**config.mk**
```make
export PLATFORM = ihp-sg13g2
export DESIGN_NAME = uart_rx_byte_fifo
export DESIGN_NICKNAME = d
export VERILOG_FILES = /design/src/rtl/uart_rx_byte_fifo.sv
export SDC_FILE = /design/constraint.sdc
export NUM_CORES = 1
export LEC_CHECK = 0
export ABC_AREA = 1
export BUFFER_PORTS_ARGS = -buffer_cell sg13g2_buf_2
export CAP_MARGIN = 20
export CORE_MARGIN = 25
export CORE_UTILIZATION = 29
export CTS_CLUSTER_DIAMETER = 50
export DETAILED_ROUTE_END_ITERATION = 16
export RECOVER_POWER = 100
export SLEW_MARGIN = 20
export SYNTH_ARGS = -nofsm -noshare
export SYNTH_HDL_FRONTEND = slang
export SYNTH_SLANG_ARGS = --single-unit
```
**constraint.sdc**
```tcl
create_clock -name clk_16mhz -period 1.65 [get_ports clk_16mhz]
set_clock_uncertainty 0.15 [all_clocks]
set_input_delay 0 -clock clk_16mhz [delete_from_list [all_inputs] [get_ports clk_16mhz]]
set_output_delay 0 -clock clk_16mhz [all_outputs]
set_load 0.02 [all_outputs]
```
**src/rtl/uart_rx_byte_fifo.sv**
```systemverilog
// Receive byte FIFO behind the UART: tags each byte with its framing error, FWFT pop side.
// Optional idle-timeout interrupt built only when UART_RX_TIMEOUT_EN is defined.
module uart_rx_byte_fifo #(
   parameter int DATA_WIDTH        = 8,
   parameter int DEPTH             = 16,
   parameter int ALMOST_FULL_LEVEL = 12,
   parameter int TIMEOUT_CYCLES    = 5556
) (
   input  logic                          clk_16mhz,
   input  logic                          rstn,
   input  logic [DATA_WIDTH-1:0]         rx_data_in,
   input  logic                          rx_done_pulse,
   input  logic                          rx_error,
   input  logic                          rd_en,
   input  logic                          flush,
   input  logic                          clr_overflow,
   output logic [DATA_WIDTH-1:0]         rd_data,
   output logic                          rd_data_err,
   output logic                          rd_valid,
   output logic [$clog2(DEPTH):0]        count,
   output logic                          almost_full,
   output logic                          overflow,
   output logic                          timeout_irq
);

   localparam int PTR_W = $clog2(DEPTH);
   localparam int CNT_W = PTR_W + 1;

   if (DEPTH < 2 || (DEPTH & (DEPTH - 1)) != 0 || ALMOST_FULL_LEVEL > DEPTH ||
       TIMEOUT_CYCLES < 1) begin : g_param_chk
      $error("uart_rx_byte_fifo: illegal parameter combination");
   end

   logic [DATA_WIDTH:0] mem [DEPTH];
   logic [PTR_W-1:0]    wr_ptr;
   logic [PTR_W-1:0]    rd_ptr;
   logic [CNT_W-1:0]    cnt_q;
   logic                overflow_q;
   logic                do_push;
   logic                do_pop;
   logic                drop;
   logic [DATA_WIDTH:0] head;

   // A pop in the same cycle frees the slot, so a push at full is still accepted.
   assign do_pop  = rd_en & (cnt_q != '0);
   assign do_push = rx_done_pulse & ((cnt_q != CNT_W'(DEPTH)) | do_pop);
   assign drop    = rx_done_pulse & ~do_push;

   always_ff @(posedge clk_16mhz) begin
      if (!rstn) begin
         wr_ptr <= '0;
         rd_ptr <= '0;
         cnt_q  <= '0;
      end else if (flush) begin
         wr_ptr <= '0;
         rd_ptr <= '0;
         cnt_q  <= '0;
      end else begin
         if (do_push) wr_ptr <= wr_ptr + PTR_W'(1);
         if (do_pop)  rd_ptr <= rd_ptr + PTR_W'(1);
         if (do_push && !do_pop)      cnt_q <= cnt_q + CNT_W'(1);
         else if (do_pop && !do_push) cnt_q <= cnt_q - CNT_W'(1);
      end
   end

   always_ff @(posedge clk_16mhz) begin
      if (do_push && !flush) mem[wr_ptr] <= {rx_error, rx_data_in};
   end

   // A drop beats a same-cycle clear; a drop discarded by flush does not count.
   always_ff @(posedge clk_16mhz) begin
      if (!rstn)                overflow_q <= 1'b0;
      else if (drop && !flush)  overflow_q <= 1'b1;
      else if (clr_overflow)    overflow_q <= 1'b0;
   end

   assign head        = mem[rd_ptr];
   assign rd_valid    = (cnt_q != '0);
   assign rd_data     = rd_valid ? head[DATA_WIDTH-1:0] : '0;
   assign rd_data_err = rd_valid & head[DATA_WIDTH];
   assign count       = cnt_q;
   assign almost_full = (cnt_q >= CNT_W'(ALMOST_FULL_LEVEL));
   assign overflow    = overflow_q;

`ifdef UART_RX_TIMEOUT_EN
   localparam int TO_W = $clog2(TIMEOUT_CYCLES + 1);

   logic [TO_W-1:0] idle_cnt;
   logic [TO_W-1:0] idle_cnt_nxt;
   logic            irq_q;

   always_comb begin
      idle_cnt_nxt = idle_cnt;
      if (flush || do_push || do_pop || cnt_q == '0)
         idle_cnt_nxt = '0;
      else if (idle_cnt != TO_W'(TIMEOUT_CYCLES))
         idle_cnt_nxt = idle_cnt + TO_W'(1);
   end

   always_ff @(posedge clk_16mhz) begin
      if (!rstn) begin
         idle_cnt <= '0;
         irq_q    <= 1'b0;
      end else begin
         idle_cnt <= idle_cnt_nxt;
         irq_q    <= (idle_cnt_nxt == TO_W'(TIMEOUT_CYCLES));
      end
   end

   assign timeout_irq = irq_q;
`else
   assign timeout_irq = 1'b0;
`endif

endmodule

```
==> flow_metrics.tcl, run 1 <==
set metrics [dict create \
    grt_pass1_wl_mm 44.5 \
    wirelength_mm 28.4 \
    htree_levels 5 \
    ys_types 27 \
    drv_fanout 1 \
    maxSlewHeadroom 0.857 \
    drive_above_1_share 0.126 \
    hpwl_mm 21.5 \
    numCtsBuffers 49 \
    crit_top_cell "buf_8" \
    ir_drop_uv 9550 \
    grt_pass1_vias 6899 \
    nets 1235 \
    final-setup-viol-count 8 \
    period_needed_ns 1.67 \
    ios 33 \
    status "finished, violations left" \
    p_comb_frac 0.055 \
    syn2layout_area_growth_pct 26.7 \
    violations "fanout limit, setup timing" \
    antenna_found_initial 0 \
    fin_ws_ns -0.0244 \
    syn_inst 908 \
    avgSynthCellArea_um2 15.9 \
    cts_buffer_depth 3 \
    io_buffers 31 \
    track_usage 0.0515 \
    top_usage_layer "Metal2" \
    ys_warn_count 1 \
    cts.clk_slew.worst_paths_ns 0.02 \
    critPathMaxFanout 8 \
    ys_seq_elements 162 \
    start_util 0.297 \
    firstDrtPassIters 4 \
    cts_tree "built" \
    use_metal4 0 \
    cts_root_buf "buf_8" \
    p_leak_nw 2000 \
    hp-class "input pin to flop" \
    seq_power_share 0.539 \
    synthFlopType "dfrbpq_1" \
    cp_cell_sequence "inv_4 -> buf_4 -> buf_8 -> buf_1 -> a21oi_1 -> o21ai_1 -> nand3_1 -> a21oi_2 -> buf_8" \
    slew_violations 0 \
    place.gp.congestion 0.457 \
    start_kind "flop" \
    crit_type "flop to output pin" \
    finalHoldViolCount 0 \
    cp_data_arrival_time_ns 1.52 \
    synth-seq-area-share 0.548 \
    clk_latency_ns 0.37 \
    grt_max_degree 17 \
    drc 0 \
    use_metal3 0.0833 \
    totalNegativeSetupSlack_ns -0.0967 \
    critPathRequiredTime_ns 1.50 \
    cp-end-kind "output pin" \
    avgRoutedWirePerCell_um 23.3 \
    std_cell_rows 58 \
    diodes 0 \
    syn_area_um2 14500 \
    rr_startpoint "count[4]$_SDFFE_PP0P_" \
    max_freq_mhz 597 \
    sw_frac_of_total 0.164 \
    coreArea_um2 48800 \
    min-delay-start "rx_data_in[6]" \
    overflow 0 \
    fin_crit_sh 1.01 \
    p_total_mw 10.3 \
    power.internal_mw 8.58 \
    maxCapViolations 0 \
    power.share.clock 0.406 \
    fp.dieH_um 273 \
    gr-usage-metal2 0.127 \
    tap-cell-count 0 \
    drtIter0Drc 359 \
    max_stage_delay_ns 0.20 \
    dr_total_vias 6856 \
    ant_nets 0 \
    p_per_area_nw_per_um2 560 \
    viasPerCell 5.62 \
    rsz0062_at_grt "true" \
    dieArea_um2 74800 \
    hold_slack_ns 0.0771 \
    die_width_um 273 \
    p_switching_mw 1.69 \
    tightest_slew_ns 0.359 \
    pre_cts_ws_ns -0.0119 \
    cpMaxStageDelayCell "dfrbpq_2" \
    cts.sinks 162 \
]
layout by cell type (no fill, tap or decap), types with 2 or more instances in the layout:
| cell type | synthesis | final |
|---|---|---|
| inv_4 | 0 | 2 |
| buf_1 | 34 | 81 |
| tiehi | 1 | 162 |
| nor4_1 | 0 | 2 |
| dfrbpq_2 | 0 | 5 |
| a22oi_1 | 2 | 2 |
| nand2_2 | 6 | 10 |
| buf_2 | 6 | 42 |
| nand2_1 | 171 | 167 |
| nor2_1 | 12 | 14 |
| dlygate4sd3_1 | 0 | 16 |
| nand2b_1 | 3 | 3 |
| nand3_1 | 32 | 32 |
| nor2_2 | 5 | 3 |
| o21ai_1 | 223 | 223 |
| a221oi_1 | 3 | 3 |
| inv_1 | 77 | 78 |
| a21oi_2 | 0 | 7 |
| dfrbpq_1 | 162 | 157 |
| a21o_1 | 24 | 24 |
| buf_4 | 24 | 9 |
| buf_16 | 0 | 19 |
| nor2b_1 | 5 | 8 |
| a21oi_1 | 85 | 78 |
| and2_1 | 7 | 7 |
| buf_8 | 10 | 56 |
| nor3_1 | 6 | 7 |
Yosys cell counts (all sizes together) (2+ instances only):
master,number,share of area
a21o,24,0.021
dfrbpq,162,0.55
nand2b,3,0.0019
a221oi,3,0.0030
nor4,2,0.0030
and2,7,0.0044
nor3,8,0.0060
nor2,17,0.0098
a21oi,85,0.053
buf,74,0.061
a22oi,2,0.0015
nor2b,8,0.0058
o21ai,223,0.14
inv,78,0.029
nand2,177,0.090
nand3,32,0.020
worst max-delay path, delay by kind of cell (launching register included):
family | cells | cell delay, ns
AND/OR/NAND/NOR | 1 | 0.14
buffers and inverters | 5 | 0.47
AO/OA/AOI/OAI | 3 | 0.34
flip-flops | 1 | 0.20
per-stage QoR:
step / instances / util / area [µm²]
2_1_floorplan: 1069 / - / 15600
3_3_place_gp: 1146 / 0.329 / 16100
3_5_place_dp: 1146 / 0.329 / 16100
4_1_cts: 1215 / 0.375 / 18300
5_1_grt: 1220 / 0.376 / 18300
6_report: 1220 / 0.376 / 18300
what timing repair did:
action,CTS,global route
cloned,0,0
hold endpoints to repair,126,0
pin swaps,31,18
resized for setup,70,19
hold buffers,16,0
setup buffers,2,5
endpoints found under the setup margin,16,109
cells by family (layout without fill, tap and decap cells):
family                 count (synthesis)  after routing  synth area share
buffers and inverters                152            303            0.0906
and+or+nand+nor                      255            255             0.142
DFF                                  162            162             0.548
AOI/OAI and AO/OA                    337            337             0.219
other                                  2            163           0.00100
final timing paths:
check             cells past startpoint  slack, ns                   end
setup / recovery                      9      -0.02            rd_data[4]
hold / removal                        4       0.08   mem[4][6]$_DFFE_PP_
setup reg to reg                     11      -0.01  mem[13][0]$_DFFE_PP_
hold reg to reg                       2       0.14   mem[0][2]$_DFFE_PP_
final cells by class:
cell class	count	area (µm²)
Timing Repair Buffer	174	2040
Tie cell	163	1180
Multi-Input combinational cell	592	5220
Clock inverter	2	10.9
Sequential cell	162	7950
Fill cell	3120	30500
Clock buffer	49	1500
Inverter	78	435
sequential cells by signal, summed over array words and instances, names as in the netlist, named ones only:
register / cells
mem: 144
count: 5
rd_ptr: 4
wr_ptr: 4
overflow: 1
power groups by stage:
stage	combinational [mW]	clock, mW	sequential [mW]
CTS	0.562	4.23	5.53
detailed placement	0.498	0	5.58
global placement	0.493	0	5.57
finish	0.565	4.17	5.53
global route	0.633	4.40	5.54
floorplan	0.330	0	5.57
per-layer routing:
layer	routed length, µm	vias to the layer above
Metal5	11	-
Metal4	823	2
Metal3	12600	125
Metal2	15000	3116
Metal1	-	3613
(Power assumes the default switching activity.)
==> run 2, diff against run 1 <==
--- a/config.mk
+++ b/config.mk
@@ -5,7 +5,7 @@
 export SDC_FILE = /design/constraint.sdc
 export NUM_CORES = 1
 export LEC_CHECK = 0
-export ABC_AREA = 1
+export ABC_AREA = 0
 export BUFFER_PORTS_ARGS = -buffer_cell sg13g2_buf_2
 export CAP_MARGIN = 20
 export CORE_MARGIN = 25
==> run 2 against run 1 <==
Effect of this change: the flow finishes with violations (fanout limit); routed wire length is 11% lower; critical path type is now flop to flop; synthesized cell count shrank 38%; cell count down 31%; utilization is 0.80 points lower; count of clock-buffer cells in the layout is the same; die area down 0.89%; cell area shrank 2.6%; total power increased by 0.32%; maximum frequency increased by 6.0%; critical path depth shrank 2; critical endpoint is now mem[14][8]$_DFFE_PP_; combinational power decreased by 6.7%.
==> flow_metrics.tcl, run 2 <==
set metrics [dict create \
    status "finished, violations left" \
    firstDrtPassIters 4 \
    cts_tree "built" \
    largest_register "mem" \
    p_switching_mw 1.58 \
    cts.clk_slew.worst_paths_ns 0.03 \
    startpoint "count[0]$_SDFFE_PP0P_" \
    tightest_slew_ns 0.534 \
    maxCapViolations 0 \
    synth_top_area_share 0.554 \
    io_buffers 31 \
    std_cell_rows 58 \
    r2r_cells 7 \
    cts_root_buf "buf_8" \
    syn2layout_area_growth_pct 24.8 \
    clk_latency_ns 0.37 \
    whs_path_depth 3 \
    p_leak_nw 2040 \
    synth_simple_gate_area_frac 0.0552 \
    wirelength_mm 25.3 \
    viasPerCell 5.59 \
    syn_area_um2 14300 \
    period_needed_ns 1.58 \
    p_comb_frac 0.051 \
    crit_type "flop to flop" \
    ant_nets 0 \
    largest_register_ffs 144 \
    mostFrequentLayoutCells "tiehi (162), mux2_1 (156), dfrbpq_1 (156), buf_1 (61), buf_8 (52)" \
    synth_xor_area_frac 0.00608 \
    drc 0 \
    violations "fanout limit" \
    synth_comb_area_leader "multiplexers" \
    slew_violations 0 \
    drive_above_1_share 0.155 \
    drv_fanout 1 \
    muxShareOfSynthArea 0.293 \
    rsz0062_at_grt "true" \
    final_common_cell "tiehi" \
    sw_frac_of_total 0.153 \
    synth.area.top_cells "dfrbpq_1 (55%), mux2_1 (20%), mux4_1 (9.6%)" \
    cts_buffer_depth 3 \
    synthFlopType "dfrbpq_1" \
    synth.most_common_cell "dfrbpq_1" \
    antenna_found_initial 0 \
    power.share.clock 0.404 \
    grt_pass1_vias 5231 \
    die_width_um 272 \
    hpwl_mm 18.4 \
    syn_inst 559 \
    start_util 0.295 \
    drtIter0Drc 144 \
    cts.sinks 162 \
    diodes 0 \
    fp.dieH_um 272 \
    ys_types 37 \
    synth-seq-area-share 0.554 \
    cp-end-kind "flop" \
    fin_crit_sh 0.957 \
    overflow 0 \
    ios 33 \
    grt_max_degree 17 \
    cp_data_arrival_time_ns 1.67 \
    power.internal_mw 8.72 \
    start_kind "flop" \
    dr_total_vias 4731 \
    avgSynthCellArea_um2 25.6 \
    fin_area_um2 17900 \
    seq_power_share 0.545 \
    finalHoldViolCount 0 \
    max_freq_mhz 633 \
    avgRoutedWirePerCell_um 29.8 \
    coreArea_um2 48600 \
    rr_startpoint "count[0]$_SDFFE_PP0P_" \
    tap-cell-count 0 \
    synth-compound-area-share 0.0322 \
    yosys.area.top_type "dfrbpq_1" \
    synthTopCellsByCount "dfrbpq_1 (162), mux2_1 (156), mux4_1 (36), o21ai_1 (24), a21oi_1 (18)" \
    track_usage 0.0462 \
    p_per_area_nw_per_um2 577 \
    critPathMaxFanout 6 \
    postPlaceCellArea_um2 15700 \
    numCtsBuffers 49 \
    critPathRequiredTime_ns 1.74 \
    ys_warn_count 1 \
    min-delay-start "rx_data_in[0]" \
    place.gp.congestion 0.491 \
    final-setup-viol-count 0 \
    hp-class "input pin to flop" \
    totalNegativeSetupSlack_ns 0 \
    grt_pass1_wl_mm 38.1 \
    ys_seq_elements 162 \
    htree_levels 5 \
    ir_drop_uv 10500 \
    nets 862 \
    maxSlewHeadroom 0.787 \
    dieArea_um2 74100 \
]
[run 2: area by class of cell]
type	count	area, µm²
flip-flops and latches	162	7950
fillers	2981	30700
tie cells	163	1180
inverters	6	34.5
clock inverters	2	10.9
clock buffers	49	1500
repair buffers	137	1630
multi-input cells	328	5560
[run 2: critical path, cell delays in order (launching register included)]
cell and delay, ns:
dfrbpq_2 0.21, nor4_2 0.19, buf_4 0.15, buf_1 0.16, a21oi_2 0.12, nand2_1 0.11, buf_1 0.17, mux2_1 0.20
[run 2: timing repair]
item / 4_1_cts / 5_1_grt
gates cloned: 0 / 0
setup buffers: 3 / 11
hold buffers: 14 / 0
endpoints found under the hold margin: 148 / 0
gates resized for setup: 19 / 40
setup endpoints to repair: 10 / 110
pin swaps: 1 / 2
[run 2: final timing paths]
check                         endpoint  slack (ns)
hold / removal    mem[15][0]$_DFFE_PP_        0.06
hold reg to reg    mem[1][3]$_DFFE_PP_        0.17
setup reg to reg  mem[14][8]$_DFFE_PP_        0.07
setup / recovery  mem[14][8]$_DFFE_PP_        0.07
[run 2: power by group through the flow]
stage               registers, mW  logic, mW  clock network, mW
floorplan                    5.63      0.388                  0
global placement             5.65      0.477                  0
detailed placement           5.66      0.479                  0
CTS                          5.62      0.509               4.21
global route                 5.63      0.579               4.39
finish                       5.62      0.527               4.16
[run 2: metrics by stage]
stage | instances | setup slack, ns | hold slack (ns) | util | power, mW
2_1_floorplan | 720 | 0.378 | -0.0635 | - | 6.02
3_3_place_gp | 768 | 0.117 | 0.0270 | 0.322 | 6.13
3_5_place_dp | 768 | 0.0898 | 0.0258 | 0.322 | 6.14
4_1_cts | 836 | 0.000345 | 0.0350 | 0.360 | 10.3
5_1_grt | 847 | -0.0277 | 0.0406 | 0.368 | 10.6
6_report | 847 | 0.0704 | 0.0601 | 0.368 | 10.3
[run 2: cells by family after synthesis]
| family | after synthesis |
|---|---|
| muxes | 192 |
| DFF | 162 |
| and+or+nand+nor | 82 |
| buffers and inverters | 67 |
| AOI/OAI and AO/OA | 48 |
| xor gates and xnor gates | 6 |
| other | 2 |
[run 2: per-layer routing]
metal,track usage,vias to the layer above,wire (µm)
Metal1,-,2594,-
Metal2,0.106,2101,13200
Metal3,0.0809,36,11900
Metal4,0,0,142
Metal5,0,-,0
==> run 3, diff against run 2 <==
--- a/config.mk
+++ b/config.mk
@@ -13,6 +13,7 @@
 export CTS_CLUSTER_DIAMETER = 50
 export DETAILED_ROUTE_END_ITERATION = 16
 export RECOVER_POWER = 100
+export SETUP_SLACK_MARGIN = 0.4
 export SLEW_MARGIN = 20
 export SYNTH_ARGS = -nofsm -noshare
 export SYNTH_HDL_FRONTEND = slang
==> run 3 against run 2 <==
Effect of this change: the run still ends with fanout limit unresolved; worst setup slack is essentially flat; first-iteration DRC count grew 47%; routed wire length grew 4.8%; clock power grew 1%; hold slack lost 0.026 ns; cell count grew 3.9%; critical path type is now flop to output pin; sequential power is essentially flat.
==> flow_metrics.tcl, run 3 (synthesis gave the netlist of run 2 again) <==
set metrics [dict create \
    fp.dieH_um 272 \
    maxCapViolations 0 \
    cpMaxStageDelayCell "dfrbpq_2" \
    drv_fanout 1 \
    cp-end-kind "output pin" \
    grt_pass1_vias 5380 \
    sw_frac_of_total 0.157 \
    die_width_um 272 \
    ir_drop_uv 6930 \
    grt_pass1_wl_mm 38.9 \
    p_per_area_nw_per_um2 549 \
    p_switching_mw 1.63 \
    antenna_found_initial 0 \
    max_stage_delay_ns 0.23 \
    overflow 0 \
    coreArea_um2 48600 \
    pre_cts_ws_ns 0.120 \
    wirelength_mm 26.5 \
    diodes 0 \
    cts.sinks 162 \
    cp_data_arrival_time_ns 1.43 \
    htree_levels 5 \
    period_needed_ns 1.58 \
    rsz0062_at_grt "true" \
    largest_register_ffs 144 \
    power.internal_mw 8.78 \
    mostFrequentLayoutCells "tiehi (162), dfrbpq_1 (156), mux2_1 (155), buf_8 (76), buf_1 (60)" \
    start_util 0.295 \
    gr-usage-metal2 0.108 \
    viasPerCell 5.64 \
    totalNegativeSetupSlack_ns 0 \
    cts_tree "built" \
    hp-class "input pin to flop" \
    dr_total_vias 4967 \
    hpwl_mm 18.0 \
    dieArea_um2 74100 \
    start_kind "flop" \
    status "finished, violations left" \
    fin_crit_sh 0.957 \
    p_comb_frac 0.057 \
    clk_latency_ns 0.38 \
    place.gp.congestion 0.492 \
    ios 33 \
    cp_cell_sequence "buf_16 -> buf_2 -> mux4_1 -> mux2_1 -> o21ai_1 -> a21oi_2 -> buf_8" \
    slew_violations 0 \
    avgRoutedWirePerCell_um 30.1 \
    largest_register "mem" \
    seq_power_share 0.539 \
    p_leak_nw 2010 \
    tap-cell-count 0 \
    use_metal3 0.0837 \
    grt_max_degree 17 \
    drive_above_1_share 0.208 \
    maxSlewHeadroom 0.868 \
    io_buffers 31 \
    fin_ws_ns 0.0702 \
    power.share.clock 0.404 \
    ant_nets 0 \
    top_usage_layer "Metal2" \
    drtIter0Drc 212 \
    final_common_cell "tiehi" \
    cts_buffer_depth 3 \
    firstDrtPassIters 4 \
    crit_type "flop to output pin" \
    max_freq_mhz 633 \
    std_cell_rows 58 \
    syn2layout_area_growth_pct 32.4 \
    violations "fanout limit" \
    cts.clk_slew.worst_paths_ns 0.03 \
    drc 0 \
    numCtsBuffers 49 \
    critPathRequiredTime_ns 1.50 \
    tightest_slew_ns 0.331 \
    track_usage 0.0473 \
    nets 894 \
    use_metal4 0 \
    p_total_mw 10.4 \
    critPathMaxFanout 7 \
    cts_root_buf "buf_8" \
    finalHoldViolCount 0 \
    final-setup-viol-count 0 \
]
run 3: cell types whose count changed in the layout (fill, tap and decap cells not counted), sizes merged:
cell         delta
dlygate4sd3     +1
buf            +32
run 3: worst paths after layout:
path                                             from              endpoint  slack (ns)  depth (start not counted)
worst min register to register    mem[6][1]$_DFFE_PP_   mem[6][1]$_DFFE_PP_        0.16                          1
worst max register to register  count[2]$_SDFFE_PP0P_   mem[7][2]$_DFFE_PP_        0.08                          8
worst min-delay path                    rx_data_in[4]  mem[15][4]$_DFFE_PP_        0.03                          3
worst max-delay path                             flop           rd_data_err        0.07                          7
run 3: power by group through the flow:
stage	clock (mW)	sequential (mW)	combinational (mW)
finish	4.21	5.61	0.594
global route	4.45	5.62	0.647
CTS	4.25	5.61	0.551
detailed placement	0	5.66	0.477
global placement	0	5.65	0.475
floorplan	0	5.63	0.388
run 3: cell type report:
| class | instances | area (µm²) |
|---|---|---|
| clock buffer | 50 | 1510 |
| timing repair buffer | 169 | 2640 |
| clock inverter | 2 | 10.9 |
| fill | 2856 | 29700 |
| inverter | 6 | 36.3 |
| tie | 163 | 1180 |
| multi-input combinational | 328 | 5630 |
| sequential | 162 | 7950 |
run 3: metal layers:
| layer | up-vias | share of wire | wire length [µm] |
|---|---|---|---|
| Metal1 | 2665 | - | - |
| Metal2 | 2256 | 0.51 | 13600 |
| Metal3 | 46 | 0.48 | 12700 |
| Metal4 | 0 | 0.0073 | 194 |
| Metal5 | - | 0 | 0 |
run 3: what timing repair did:
action / CTS / global route
endpoints found under the setup margin: 164 / 172
endpoints found under the hold margin: 131 / 0
hold buffers: 15 / 0
pin swaps: 12 / 14
setup buffers: 34 / 12
gates resized for setup: 116 / 35
run 3: critical path: cells and delay by family, from the launching register on:
| kind | cells | cell delay, ns |
|---|---|---|
| buffers and inverters | 3 | 0.30 |
| flip-flops | 1 | 0.23 |
| AO/OA/AOI/OAI | 2 | 0.19 |
| multiplexers | 2 | 0.35 |
run 3: per-stage QoR:
step            util  instances  hold slack, ns  instance area [µm²]
2_1_floorplan      -        720         -0.0635                15500
5_1_grt        0.390        880        -0.00495                19000
6_report       0.390        880          0.0339                19000
4_1_cts        0.383        868          0.0239                18600
3_3_place_gp   0.324        767          0.0544                15700
3_5_place_dp   0.324        767          0.0490                15700
